**src/rtl/syn_lifo_pkg.sv**
```systemverilog
// Shared types and helpers for the syn_lifo_param stack.
// Holds the op-decode enum and the occupancy-count width function.
package syn_lifo_pkg;

  typedef enum logic [2:0] {
    OP_NONE,
    OP_PUSH,
    OP_POP,
    OP_XCHG,
    OP_BYPASS,
    OP_FLUSH
  } op_e;

  function automatic int cnt_width(input int depth);
    return $clog2(depth + 1);
  endfunction

endpackage

```
**src/rtl/lifo_regfile.sv**
```systemverilog
// Stack storage: depth x data_width registers, one synchronous write port
// and one combinational read port (the top-of-stack word).
module lifo_regfile #(
  parameter int data_width = 8,
  parameter int depth      = 8,
  parameter int AW         = $clog2(depth)
) (
  input  logic                  clk,
  input  logic                  we_i,
  input  logic [AW-1:0]         waddr_i,
  input  logic [data_width-1:0] wdata_i,
  input  logic [AW-1:0]         raddr_i,
  output logic [data_width-1:0] rdata_o
);

  logic [data_width-1:0] mem_q [depth];

  // NOTE: storage has no reset; stale contents are never visible because
  // reads are only meaningful below the stack pointer, which does reset.
  always_ff @(posedge clk) begin
    if (we_i) mem_q[waddr_i] <= wdata_i;
  end

  assign rdata_o = mem_q[raddr_i];

endmodule

```
**src/rtl/syn_lifo_param.sv**
```systemverilog
// Parametrised synchronous LIFO with occupancy, threshold flags, flush,
// push/pop exchange and registered pop data. Define SYN_LIFO_ERR_EN to get
// sticky overflow/underflow flags; otherwise ovf/udf are constant 0.
module syn_lifo_param
  import syn_lifo_pkg::*;
#(
  parameter int data_width = 8,
  parameter int depth      = 8,
  parameter int af_margin  = 1,
  parameter int ae_margin  = 1
) (
  input  logic                            clk,
  input  logic                            clr,
  input  logic                            flush,
  input  logic                            push,
  input  logic                            pop,
  input  logic [data_width-1:0]           data_in,
  output logic [data_width-1:0]           data_out,
  output logic                            pop_valid,
  output logic [cnt_width(depth)-1:0]     count,
  output logic                            full,
  output logic                            empty,
  output logic                            almost_full,
  output logic                            almost_empty,
  output logic                            ovf,
  output logic                            udf
);

  localparam int CW    = cnt_width(depth);
  localparam int AW    = $clog2(depth);
  localparam int AF_TH = (af_margin >= depth) ? 0 : depth - af_margin;
  localparam int AE_TH = (ae_margin >= depth) ? depth : ae_margin;

  localparam logic [CW-1:0] DEPTH_C = CW'(depth);
  localparam logic [CW-1:0] AF_TH_C = CW'(AF_TH);
  localparam logic [CW-1:0] AE_TH_C = CW'(AE_TH);

  logic [CW-1:0]         sp_q, sp_d, sp_m1;
  logic [data_width-1:0] dout_q, dout_d;
  logic                  pv_q, pv_d;
  logic                  ovf_evt, udf_evt;
  logic                  we;
  logic [AW-1:0]         waddr;
  logic [data_width-1:0] top_word;
  op_e                   op;

  assign sp_m1 = sp_q - 1'b1;
  assign empty = (sp_q == '0);
  assign full  = (sp_q == DEPTH_C);

  // Full push and empty pop decay to OP_NONE but still raise an error event.
  always_comb begin
    op      = OP_NONE;
    ovf_evt = 1'b0;
    udf_evt = 1'b0;
    if (flush)                op = OP_FLUSH;
    else if (push && pop)     op = empty ? OP_BYPASS : OP_XCHG;
    else if (push) begin
      if (full) ovf_evt = 1'b1;
      else      op      = OP_PUSH;
    end else if (pop) begin
      if (empty) udf_evt = 1'b1;
      else       op      = OP_POP;
    end
  end

  always_comb begin
    sp_d   = sp_q;
    dout_d = dout_q;
    pv_d   = 1'b0;
    we     = 1'b0;
    waddr  = sp_q[AW-1:0];
    unique case (op)
      OP_FLUSH:  sp_d = '0;
      OP_PUSH: begin
        we   = 1'b1;
        sp_d = sp_q + 1'b1;
      end
      OP_POP: begin
        dout_d = top_word;
        pv_d   = 1'b1;
        sp_d   = sp_m1;
      end
      OP_XCHG: begin
        dout_d = top_word;
        pv_d   = 1'b1;
        we     = 1'b1;
        waddr  = sp_m1[AW-1:0];
      end
      OP_BYPASS: begin
        dout_d = data_in;
        pv_d   = 1'b1;
      end
      default: ;
    endcase
  end

  lifo_regfile #(
    .data_width(data_width),
    .depth     (depth),
    .AW        (AW)
  ) u_regfile (
    .clk    (clk),
    .we_i   (we),
    .waddr_i(waddr),
    .wdata_i(data_in),
    .raddr_i(sp_m1[AW-1:0]),
    .rdata_o(top_word)
  );

  // NOTE: state registers use non-blocking assignments so every flop samples
  // the pre-edge values computed by the combinational blocks above.
  always_ff @(posedge clk or negedge clr) begin
    if (!clr) begin
      sp_q   <= '0;
      dout_q <= '0;
      pv_q   <= 1'b0;
    end else begin
      sp_q   <= sp_d;
      dout_q <= dout_d;
      pv_q   <= pv_d;
    end
  end

`ifdef SYN_LIFO_ERR_EN
  logic ovf_q, udf_q;

  always_ff @(posedge clk or negedge clr) begin
    if (!clr) begin
      ovf_q <= 1'b0;
      udf_q <= 1'b0;
    end else if (op == OP_FLUSH) begin
      ovf_q <= 1'b0;
      udf_q <= 1'b0;
    end else begin
      ovf_q <= ovf_q | ovf_evt;
      udf_q <= udf_q | udf_evt;
    end
  end

  assign ovf = ovf_q;
  assign udf = udf_q;
`else
  logic unused_evt;
  assign unused_evt = ovf_evt ^ udf_evt;
  assign ovf        = 1'b0;
  assign udf        = 1'b0;
`endif

  assign data_out     = dout_q;
  assign pop_valid    = pv_q;
  assign count        = sp_q;
  assign almost_full  = (sp_q >= AF_TH_C);
  assign almost_empty = (sp_q <= AE_TH_C);

endmodule

```
**config.mk**
```make
export PLATFORM = asap7
export DESIGN_NAME = syn_lifo_param
export DESIGN_NICKNAME = d
export VERILOG_FILES = /design/src/rtl/syn_lifo_pkg.sv /design/src/rtl/lifo_regfile.sv /design/src/rtl/syn_lifo_param.sv
export SDC_FILE = /design/constraint.sdc
export NUM_CORES = 1
export LEC_CHECK = 0
export BUFFER_PORTS_ARGS = -buffer_cell BUFx4_ASAP7_75t_R
export CORE_ASPECT_RATIO = 0.9
export CORE_UTILIZATION = 65
export CORNER = TC
export DETAILED_ROUTE_END_ITERATION = 10
export PLACE_DENSITY_LB_ADDON = 0.08
export SLEW_MARGIN = 25
export SYNTH_ARGS = -nofsm -noshare
export SYNTH_HDL_FRONTEND = slang
export SYNTH_HIERARCHICAL = 1
export SYNTH_MINIMUM_KEEP_SIZE = 0
export SYNTH_SLANG_ARGS = --single-unit
```
**constraint.sdc**
```tcl
# times in ps, capacitances in fF
create_clock -name clk -period 820 [get_ports clk]
set_clock_uncertainty 10 [all_clocks]
set_input_delay 123 -clock clk [delete_from_list [all_inputs] [get_ports clk]]
set_output_delay 123 -clock clk [all_outputs]
set_load 1 [all_outputs]
```
==> metrics.md, run 1 <==
| Metric | Value |
|---|---|
| Run status | finished, final reports clean |
| Number of slew-limit violations in the final report | 0 |
| Largest vdd supply drop | between 0.002 and 0.003 V |
| Slew of the pin with the lowest slew margin | roughly 160 ps |
| Post-synthesis average cell area | around 0.13 sq um |
| Antenna diodes | 0 |
| Psw | roughly 220 uW |
| Clock Power Share | 12.2% |
| Total leakage power | between 0.04 and 0.05 uW |
| M4 routed WL | ~110 microns |
| M3 wire length | around 500 microns |
| Worst path setup slack after routing | between 300 and 400 ps |
| Non-filler cells, final | approximately 550 |
| Post-Route Setup TNS | 0 ps |
| Slowest cell on crit path | OR4x1_ASAP7_75t_R |
| Worst setup timing slack at the placement stage | ~310 ps |
| Class of the most critical setup path | register to register |
| Cell internal pwr | between 400 and 500 uW |
| Critical register-to-register path startpoint | count[0] |
| TritonCTS clock tree | built |
| Total core area | just under 90 sq um |
| Clk pin slew, worst setup/hold paths | around 45 ps |
| Maximum fanout along the worst path | 34 |
| Clock latency at the later pin of the worst-skew pair | 68 ps |
| Number of hold buffers added after CTS | 0 |
| Setup violations, final | 0 |
| Maximum level of the CTS H-tree | 3 |
| Max stage delay on crit path | about 88 ps |
| Number of stages on the worst setup path | 9 |
| Placed instance count | ~530 |
| Relative contribution of sequential cells to total power | 38.8% |
| Cell at the root of the clock tree | BUFx2_ASAP7_75t_R |
| Cell Area, Synth | 58.4 sq um |
| Number of fill cells in the layout | slightly below 500 |
| Vias per cell | 7.15 |
| Slew headroom | between 40% and 50% |
| Worst Path Buf+Inv | 2 |
| Max-cap viol count | 0 |
| FF-to-FF End | u_regfile/mem_q[4][0] |
| Vert. Die Dim | 11.0 microns |
| DIE AREA | 132 sq um |
| Starting DRC count in detailed routing | 100 |
| Buffers on Ports | 29 |
| Post-synth cell types | 34 |
| Element type at the critical path end | register |
| Cell family contributing the most delay on the critical path | simple AND/OR/NAND/NOR gates |
| Tmin final | 473 ps |
| Number of DRC violations after detailed routing | 0 |
| Total routed wire length on the M2 layer | ~420 microns |
| Number of cells upsized or downsized after cts | 0 |
| # Post-CTS Setup Buffers | 0 |
| Gate power share | around 49% |
| HPWL after DPL | 715 microns |
| Final core area utilization | a little over two thirds |
| Final antenna-violating net count | 0 |
| Synthesis-to-layout area growth | 6.14% |
| Fin. Hold Viols | 0 |
| Final period utilization | between 50 and 60% |
| Fraction of final layout cells sized beyond drive strength 1 | about 28% |
| Data required, critical path | 863 ps |
| Sequential fraction of the synthesis area | around two fifths |
| Series of cell instances along the critical path | BUFx3, AND2x2, XNOR2x2, AND3x1, AO21x1, INVx2, OR4x1, NAND2x1, OA21x2 |
| Last weighted congestion value of the routability-driven placer | 0.591 |
| Global-route usage over all layers | about a tenth |
| DR WL/cell | 1.94 microns |
| Min-Delay Path Class | input port to asynchronous set/reset pin |
| Clock Path Buffers | 2 |
| Ports | 32 |
| Initial Util | ~66% |
| Total detailed-routing wirelength | about 1.1 mm |
| Via count of the routed design | slightly below 4k |
| Synthesis-stage register bit count | 77 |
| Setup repair after global routing missed its margin | false |
| Total power | 628 uW |
| Post-synth top flop | DFFHQNx1_ASAP7_75t_R |
| Vias in the first global route | 3510 |
| Fmax | ~2100 MHz |
| Remaining Overflow, GRT | 0 |
| Worst reg-to-reg setup slack | ~350 ps |
| Crit start category | register |
| Data arrival time of the worst path | 516 ps |
| Die X-Extent | ~12 microns |
| Pin count of the biggest net entering global routing | 70 |
| DR pass1 iterations | 4 |
| Global-route wire length before repair | between 1.5 and 2 mm |
| Synth warnings | 33 |
| Clock buffers created by TritonCTS | 9 |
| Share of flip-flops with an asynchronous set or reset | 16.9% |
| Power per cell area | ~10000 nW/um^2 |
| Post-layout nets | about 490 |
| Clock sinks | between 70 and 80 |
| Number of placement rows | 33 |
| Worst Reg2Reg Path Length in Cells | 9 |
| Switching share of power | between 30% and 40% |
| Synthesized instance count | 450 |
[state kept, by name, indices dropped and copies added, names as in the netlist]
signal / flops
pop_valid: 1
u_regfile/mem_q: 64
data_out: 8
count: 4
[routing by layer]
metal / global-route usage (%) / vias to the layer above / part of all wire, %
M2: 24.6 / 2089 / 40
M3: 19.3 / 242 / 48
M4: 2.17 / 31 / 10
M1: - / 1536 / -
M7: 0 / - / 0
M5: 3.16 / 0 / 2.3
M6: 0 / 0 / 0
[metrics by stage]
step	hold WS, ps	cell area [sq um]
after floorplan	53.7	59.0
after global placement	55.4	59.6
after detailed placement	55.2	59.6
after CTS	37.1	61.7
after global routing	33.5	62.0
final	37.3	62.0
[how the worst max path moves through the flow]
| stage | startpoint | endpoint | slack (ps) |
|---|---|---|---|
| 6_report | count[0] | u_regfile/mem_q[4][0] | 347 |
| 3_5_place_dp | count[0] | u_regfile/mem_q[4][2] | 309 |
| 4_1_cts | count[0] | u_regfile/mem_q[4][0] | 300 |
| 3_3_place_gp | count[0] | u_regfile/mem_q[4][7] | 312 |
| 2_1_floorplan | count[0] | u_regfile/mem_q[4][3] | 428 |
| 5_1_grt | count[0] | u_regfile/mem_q[4][6] | 331 |
[cell type report]
cell class	count	area, sq um	share of cell area [%]
timing repair buffer	31	3.37	5.43
tap	66	1.92	3.10
inverter	59	2.67	4.30
multi-input combinational	281	27.8	44.8
tie	15	0.656	1.06
clock inverter	4	0.627	1.01
sequential	77	23.6	38.0
clock buffer	12	1.41	2.28
[synth_stat cells, drive strengths merged (2+ instances only)]
cell type,n,area [sq um]
DFFASRHQN,13,4.93
OA211,32,3.73
DFFHQN,64,18.7
OA21,31,3.16
INV,59,2.67
OR2,2,0.175
BUF,31,4.32
NAND2,61,5.39
XNOR2,3,0.481
NOR2,43,3.76
OA22,2,0.292
AND2,6,0.525
AO221,7,1.02
AND4,8,0.816
AND3,15,1.43
AO21,46,4.02
OR3,4,0.350
OR4,15,1.53
[cell families after synthesis]
group | Yosys count | share of synthesized area, %
flops | 77 | 40.4
compound gates | 123 | 22.5
other cells | 2 | 0.150
simple gates | 154 | 23.9
buf+inv | 90 | 12.0
xor+xnor | 4 | 1.10
[power groups by stage]
| stage | Clock, uW | Sequential (uW) | Combinational, uW |
|---|---|---|---|
| floorplan | 0 | 244 | 274 |
| global placement | 0 | 249 | 299 |
| detailed placement | 0 | 249 | 302 |
| CTS | 77.0 | 244 | 303 |
| global route | 80.5 | 247 | 322 |
| finish | 76.7 | 243 | 308 |
[layout by cell type, fill, tap and decap left out, types with 2 or more instances in the layout]
cell                     count
OA22x2_ASAP7_75t_R           2
INVx5_ASAP7_75t_R            2
BUFx4_ASAP7_75t_R           29
BUFx2_ASAP7_75t_R            9
TIEHIx1_ASAP7_75t_R         13
OA21x2_ASAP7_75t_R          31
OA211x2_ASAP7_75t_R         32
AO21x1_ASAP7_75t_R          46
OR4x1_ASAP7_75t_R           15
OR3x1_ASAP7_75t_R            4
AND4x1_ASAP7_75t_R           8
INVx1_ASAP7_75t_R           55
NAND2x1_ASAP7_75t_R         60
DFFASRHQNx1_ASAP7_75t_R     13
NOR2x1_ASAP7_75t_R          43
AND2x2_ASAP7_75t_R           6
AO221x1_ASAP7_75t_R          7
TIELOx1_ASAP7_75t_R          2
OR2x2_ASAP7_75t_R            2
INVx2_ASAP7_75t_R            3
AND3x1_ASAP7_75t_R          14
XNOR2x2_ASAP7_75t_R          3
DFFHQNx1_ASAP7_75t_R        64
No activity file was read; power rests on OpenSTA's default activity.
==> run 2: changes to the inputs <==
CORE_UTILIZATION = 60   (was 65)
clock period = 450 ps   (was 820 ps; I/O delays follow)
==> run 2 against run 1 <==
Against the previous run: sequential power rose by 83%; total power grew 83%; wire length rose by 1.7%; combinational power increased by 81%; clock power increased by 89%; register-to-register slack got worse by 300 ps; largest power group unchanged.
==> metrics.md, run 2 (synthesized netlist as in run 1, its figures left out) <==
| Metric | Value |
|---|---|
| Number of hold buffers added after CTS | 1 (+1) |
| Max-cap viol count | 0 (unchanged) |
| Final period utilization | 89.4% (+32 points) |
| Setup repair after global routing missed its margin | false |
| Total core area | 95.2 sq um (+7.5%) |
| Worst setup timing slack at the placement stage | 57.7 ps (-252 ps) |
| Run status | finished, final reports clean |
| Maximum fanout along the worst path | 16 (-53%) |
| Crit start category | register |
| Slew headroom | 57.7% (+8.0 points) |
| Vert. Die Dim | 11.4 microns (+3.3%) |
| Global-route wire length before repair | 1.71 mm (+0.41%) |
| Synthesis-to-layout area growth | 7.66% |
| Pin count of the biggest net entering global routing | 46 (-34%) |
| Number of flip-flops in the largest register | 64 (unchanged) |
| DIE AREA | 141 sq um (+6.9%) |
| Final antenna-violating net count | 0 (unchanged) |
| Cell family contributing the most delay on the critical path | simple AND/OR/NAND/NOR gates |
| Last weighted congestion value of the routability-driven placer | 0.561 (-5.0%) |
| Data arrival time of the worst path | 445 ps (-71 ps) |
| Buffers on Ports | 29 (unchanged) |
| Cell at the root of the clock tree | BUFx2_ASAP7_75t_R |
| Number of DRC violations after detailed routing | 0 (unchanged) |
| Ports | 32 (unchanged) |
| Total power | 1150 uW (+83%) |
| Starting DRC count in detailed routing | 105 (+5.0%) |
| Max stage delay on crit path | 97 ps (+10 ps) |
| Global-route usage over all layers | 9.66% (-0.41 points) |
| Final core area utilization | 66.1% (-4.0 points) |
| DR pass1 iterations | 4 (unchanged) |
| Data required, critical path | 493 ps (-370 ps) |
| Largest Register | u_regfile/mem_q |
| Vias per cell | 7.07 (-1.2%) |
| Most used cells in the layout excluding fill and tap cells | 64 x DFFHQNx1_ASAP7_75t_R, 60 x NAND2x1_ASAP7_75t_R, 55 x INVx1_ASAP7_75t_R |
| Via count of the routed design | 3958 (+1.5%) |
| Slowest cell on crit path | DFFASRHQNx1_ASAP7_75t_R |
| Min-Delay Path Class | input port to asynchronous set/reset pin |
| Element type at the critical path end | register |
| HPWL after DPL | 744 microns (+4.0%) |
| Most common library cell in the layout ignoring fill and taps | DFFHQNx1_ASAP7_75t_R |
| Clk pin slew, worst setup/hold paths | 40 ps (-5 ps) |
| Number of cells upsized or downsized after cts | 0 (unchanged) |
| Worst Path Buf+Inv | 2 (unchanged) |
| Number of placement rows | 34 (+3.0%) |
| Total detailed-routing wirelength | 1.08 mm (+1.7%) |
| Clock latency at the later pin of the worst-skew pair | 66 ps (-2 ps) |
| Clock sinks | 77 (unchanged) |
| Fraction of final layout cells sized beyond drive strength 1 | 29.5% (+1.9 points) |
| Maximum level of the CTS H-tree | 3 (unchanged) |
| Post-layout nets | 500 (+2.7%) |
| Number of slew-limit violations in the final report | 0 (unchanged) |
| Setup violations, final | 0 (unchanged) |
| Antenna diodes | 0 (unchanged) |
| Total leakage power | 0.0506 uW (+4.4%) |
| Clock Path Buffers | 2 (unchanged) |
| Slew of the pin with the lowest slew margin | 135 ps (-25.5 ps) |
| Remaining Overflow, GRT | 0 (unchanged) |
| Worst path setup slack after routing | 47.6 ps (-299 ps) |
| Class of the most critical setup path | register to register |
| DR WL/cell | 1.92 microns (-1.0%) |
| Vias in the first global route | 3491 (-0.54%) |
| Power per cell area | 18200 nW/um^2 (+80%) |
| Largest vdd supply drop | 0.00681 V (+130%) |
| Series of cell instances along the critical path | AND3x4, NAND2x2, AND3x1, XNOR2x2, INVx2, OR4x1, BUFx3, NAND2x1, OA21x2 |
| Clock buffers created by TritonCTS | 9 (unchanged) |
| Die X-Extent | 12.4 microns (+3.4%) |
| # Post-CTS Setup Buffers | 0 (unchanged) |
| Fin. Hold Viols | 0 (unchanged) |
| TritonCTS clock tree | built |
| Tmin final | 402 ps (-70.8 ps) |
| Post-Route Setup TNS | 0 ps (unchanged) |
| Initial Util | 61.4% (-4.6 points) |
| Fmax | 2490 MHz (+18%) |
run 2: changes by cell type in the layout (fill, tap and decap cells not counted), sizes merged:
cell     previous run  this run
CKINVDC             1         0
BUF                43        57
run 2: worst register-to-register path, stage by stage, from the launching register on:
cell	delay (ps)
DFFASRHQNx1_ASAP7_75t_R	97
AND3x4_ASAP7_75t_R	55
NAND2x2_ASAP7_75t_R	28
AND3x1_ASAP7_75t_R	35
XNOR2x2_ASAP7_75t_R	34
INVx2_ASAP7_75t_R	13
OR4x1_ASAP7_75t_R	37
BUFx3_ASAP7_75t_R	36
NAND2x1_ASAP7_75t_R	21
OA21x2_ASAP7_75t_R	23
run 2: stage by stage:
stage               instances  hold WS, ps  instance area [sq um]
finish                    560         16.7                   62.9
global placement          542         55.7                   60.8
global route              560         13.1                   62.9
detailed placement        542         55.3                   60.8
CTS                       559       0.0655                   62.8
floorplan                 463         36.3                   59.0
run 2: routing by layer:
| metal | routed length (microns) | GRT usage (%) |
|---|---|---|
| M7 | 0 | 0 |
| M6 | 0 | 0 |
| M5 | 21 | 2.51 |
| M4 | 106 | 2.32 |
| M3 | 502 | 18.4 |
| M2 | 444 | 24.0 |
run 2: worst paths after layout:
kind | start | to | slack, ps | cells after the start
max | count[1] | u_regfile/mem_q[6][5] | 48 | 9
min | clr | count[2] | 17 | 3
max reg2reg | count[1] | u_regfile/mem_q[6][5] | 48 | 9
min reg2reg | u_regfile/mem_q[2][3] | u_regfile/mem_q[2][3] | 54 | 2
max in group asynchronous | clr | data_out[5] | 391 | 3
min in group clk | data_in[0] | u_regfile/mem_q[1][0] | 22 | 2
run 2: layout make-up:
type | instances | area (sq um)
inverters | 59 | 2.67
fillers | 534 | 32.3
flip-flops and latches | 77 | 23.6
clock buffers | 13 | 1.68
tie cells | 15 | 0.656
clock inverters | 3 | 0.262
multi-input cells | 281 | 27.8
well taps | 68 | 1.98
repair buffers | 44 | 4.30
run 2: power by group:
group	internal, uW	total (uW)	switching (uW)
clock	71.6	145	73.4
sequential	371	444	73.1
combinational	307	559	252
total	749	1150	398
==> run 3: changes to the inputs <==
SYNTH_HIERARCHICAL = not set   (was 1)
SYNTH_MINIMUM_KEEP_SIZE = not set   (was 0)
==> run 3 against run 2 <==
Against the previous run: flip-flop and latch count unchanged; clock power fell by 13%; sequential share of layout area rose by 1.6 points; core utilization rose by 0.57 points; die area shrank 3.3%; register-to-register slack improved by 49 ps; largest cell class unchanged.
==> metrics.md, run 3 <==
| Metric | Value |
|---|---|
| Run status | finished, final reports clean |
| Largest Register | u_regfile.mem_q |
| Initial Util | 62.0% (+0.64 points) |
| DR WL/cell | 2.11 microns (+9.8%) |
| Cell at the root of the clock tree | BUFx2_ASAP7_75t_R |
| Synthesized instance count | 415 (-7.8%) |
| Fraction of final layout cells sized beyond drive strength 1 | 34.8% (+5.3 points) |
| Pin count of the biggest net entering global routing | 22 (-52%) |
| Power per cell area | 11400 nW/um^2 (-37%) |
| Buffers on Ports | 29 (unchanged) |
| Total core area | 90.5 sq um (-5.0%) |
| Fmax | 2440 MHz (-1.7%) |
| Largest vdd supply drop | 0.00427 V (-37%) |
| FF-to-FF End | data_out[0] |
| Maximum fanout along the worst path | 15 (-1) |
| Starting DRC count in detailed routing | 116 (+10%) |
| Number of DRC violations after detailed routing | 0 (unchanged) |
| Min-Delay Path Class | input port to asynchronous set/reset pin |
| Worst reg-to-reg setup slack | 97 ps (+49 ps) |
| Fin. Hold Viols | 0 (unchanged) |
| Final period utilization | 91.0% (+1.6 points) |
| Worst path setup slack after routing | 40.5 ps (-7.11 ps) |
| Crit start category | register |
| Cell Area, Synth | 56.1 sq um (-4.0%) |
| Area of all placed cells without fillers | 60.3 sq um (-4.1%) |
| Vert. Die Dim | 11.2 microns (-1.7%) |
| Post-Route Setup TNS | 0 ps (unchanged) |
| M3 wire length | 497 microns (-1.0%) |
| Tmin final | 409 ps (+7.11 ps) |
| Worst setup timing slack at the placement stage | 99.7 ps (+41.9 ps) |
| Setup violations, final | 0 (unchanged) |
| Clock Power Share | 18.3% (+5.7 points) |
| Worst Reg2Reg Path Length in Cells | 5 (-4) |
| Global-route wire length before repair | 1.71 mm (-0.12%) |
| DR pass1 iterations | 4 (unchanged) |
| Post-synthesis average cell area | 0.135 sq um (+4.1%) |
| Clock latency at the later pin of the worst-skew pair | 65 ps (about the same) |
| Largest family of logic cells by synthesized area | compound AO/OA/AOI/OAI gates |
| Most common library cells after synthesis | 67 x NAND2x1_ASAP7_75t_R, 64 x DFFHQNx1_ASAP7_75t_R, 55 x OA21x2_ASAP7_75t_R |
| Switching share of power | 30.1% (-4.7 points) |
| Number of fill cells in the layout | 486 (-9.0%) |
| Via count of the routed design | 3802 (-3.9%) |
| Final antenna-violating net count | 0 (unchanged) |
| Post-layout nets | 451 (-9.8%) |
| Clock Path Buffers | 2 (unchanged) |
| Sequential fraction of the synthesis area | 42.0% (+1.7 points) |
| Cell internal pwr | 482 uW (-36%) |
| Psw | 207 uW (-48%) |
| Placed instance area | 58.5 sq um (-3.8%) |
| Total leakage power | 0.0519 uW (+2.7%) |
| Post-synth cell types | 41 (+21%) |
| Clock sinks | 77 (unchanged) |
| Ports | 32 (unchanged) |
| Synth warnings | 1 (-97%) |
| Number of placement rows | 33 (-2.9%) |
| DIE AREA | 136 sq um (-3.3%) |
| Data arrival time of the worst path | 332 ps (-113 ps) |
| HPWL after DPL | 735 microns (-1.2%) |
| Number of slew-limit violations in the final report | 0 (unchanged) |
| Max-cap viol count | 0 (unchanged) |
| M4 routed WL | 122 microns (+15%) |
| Vias in the first global route | 3367 (-3.6%) |
| Most numerous cell in the Yosys netlist | NAND2x1_ASAP7_75t_R |
| Share of flip-flops with an asynchronous set or reset | 16.9% (unchanged) |
| Vias per cell | 7.47 (+5.7%) |
| Slew of the pin with the lowest slew margin | 165 ps (+29.2 ps) |
| Data required, critical path | 373 ps (-120 ps) |
| Class of the most critical setup path | register to output pin |
| Last weighted congestion value of the routability-driven placer | 0.571 (+1.9%) |
| TritonCTS clock tree | built |
| Global-route usage over all layers | 9.85% (+0.18 points) |
| Die X-Extent | 12.2 microns (-1.7%) |
| Area share of the largest cell type after synthesis | 33.3% (+1.3 points) |
| Antenna diodes | 0 (unchanged) |
| Gate power share | 32.0% (-17 points) |
| Slew headroom | 48.6% (-9.1 points) |
| Remaining Overflow, GRT | 0 (unchanged) |
| Number of flip-flops in the largest register | 64 (unchanged) |
| Post-synth top flop | DFFHQNx1_ASAP7_75t_R |
| Cell types with the largest area share after synthesis | DFFHQNx1_ASAP7_75t_R 33%, NAND2x1_ASAP7_75t_R 10%, OA21x2_ASAP7_75t_R 10% |
| Critical register-to-register path startpoint | count[0] |
| Adder-cell share of the synthesized area | 0% (unchanged) |
| Simple-gate share of the synthesized area | 24.2% (+0.24 points) |
| Post-synthesis compound-gate area fraction | 25.2% (+2.7 points) |
| Xor/xnor cell area share of the yosys netlist | 0.572% (-0.53 points) |
| Clk pin slew, worst setup/hold paths | 42 ps (+2 ps) |
| Setup repair after global routing missed its margin | false |
| Element type at the critical path end | output pin |
| Maximum level of the CTS H-tree | 3 (unchanged) |
| Total routed wire length on the M2 layer | 436 microns (-1.8%) |
| Relative contribution of sequential cells to total power | 49.6% (+11 points) |
| Most used cells in the layout excluding fill and tap cells | 67 x NAND2x1_ASAP7_75t_R, 64 x DFFHQNx1_ASAP7_75t_R, 55 x OA21x2_ASAP7_75t_R |
| Final core area utilization | 66.7% (+0.57 points) |
| Most area-hungry cell type in the Yosys netlist | DFFHQNx1_ASAP7_75t_R |
| Clock buffers created by TritonCTS | 9 (unchanged) |
| Most common library cell in the layout ignoring fill and taps | NAND2x1_ASAP7_75t_R |
| Synthesis-to-layout area growth | 7.46% |
| Synthesis-stage register bit count | 77 (unchanged) |
| Total detailed-routing wirelength | 1.07 mm (-0.19%) |
run 3: logic make-up (layout without fill, tap and decap cells):
group | after synthesis | after routing
AOI/OAI and AO/OA | 125 | 125
xor gates and xnor gates | 2 | 2
buffers and inverters | 58 | 73
DFF | 77 | 77
other | 2 | 15
and+or+nand+nor | 151 | 151
run 3: power groups by stage:
| stage | combinational [uW] | clock (uW) | sequential [uW] |
|---|---|---|---|
| final | 221 | 126 | 342 |
| after global routing | 232 | 133 | 346 |
| after CTS | 221 | 127 | 342 |
| after detailed placement | 220 | 0 | 351 |
| after global placement | 218 | 0 | 351 |
| after floorplan | 190 | 0 | 345 |
run 3: through the flow:
step / power [uW] / hold slack (ps) / cells
global placement: 569 / 52.1 / 491
CTS: 690 / 0.200 / 508
finish: 689 / 16.5 / 509
floorplan: 535 / 36.3 / 428
global route: 710 / 13.8 / 509
detailed placement: 571 / 51.3 / 491
run 3: area by class of cell:
type                    count  area (sq um)  area share [%]
flip-flops and latches     77          23.6            39.1
tie cells                  15         0.656            1.09
clock inverters             4         0.335           0.556
multi-input cells         278          28.0            46.5
well taps                  66          1.92            3.19
repair buffers             36          3.54            5.88
inverters                  21         0.933            1.55
clock buffers              12          1.28            2.13
run 3: worst max-delay path by stage:
stage	slack [ps]	depth (start not counted)	end	start
after floorplan	163	6	u_regfile.mem_q[6][6]	count[0]
final	41	4	full	count[0]
after global placement	102	5	count[0]	count[0]
after detailed placement	100	5	count[0]	count[0]
after global routing	28	4	full	count[0]
after CTS	40	4	full	count[0]
run 3: metal layers:
layer / GRT usage [%] / part of all wire [%] / vias to the layer above
M3: 19.0 / 46 / 265
M7: 0 / 0 / -
M1: - / - / 1441
M2: 24.7 / 41 / 2072
M6: 0 / 0 / 0
M5: 1.75 / 1.6 / 0
M4: 2.51 / 11 / 24
run 3: repair_timing:
| action | 4_1_cts | 5_1_grt |
|---|---|---|
| resized for setup | 0 | 0 |
| hold endpoints to repair | 13 | 3 |
| setup buffers | 0 | 0 |
| hold buffers | 1 | 1 |
run 3: critical path, stage by stage (launching register included):
cell	delay [ps]
DFFASRHQNx1_ASAP7_75t_R	101
BUFx3_ASAP7_75t_R	48
AND3x1_ASAP7_75t_R	56
AND2x2_ASAP7_75t_R	34
BUFx4_ASAP7_75t_R	25
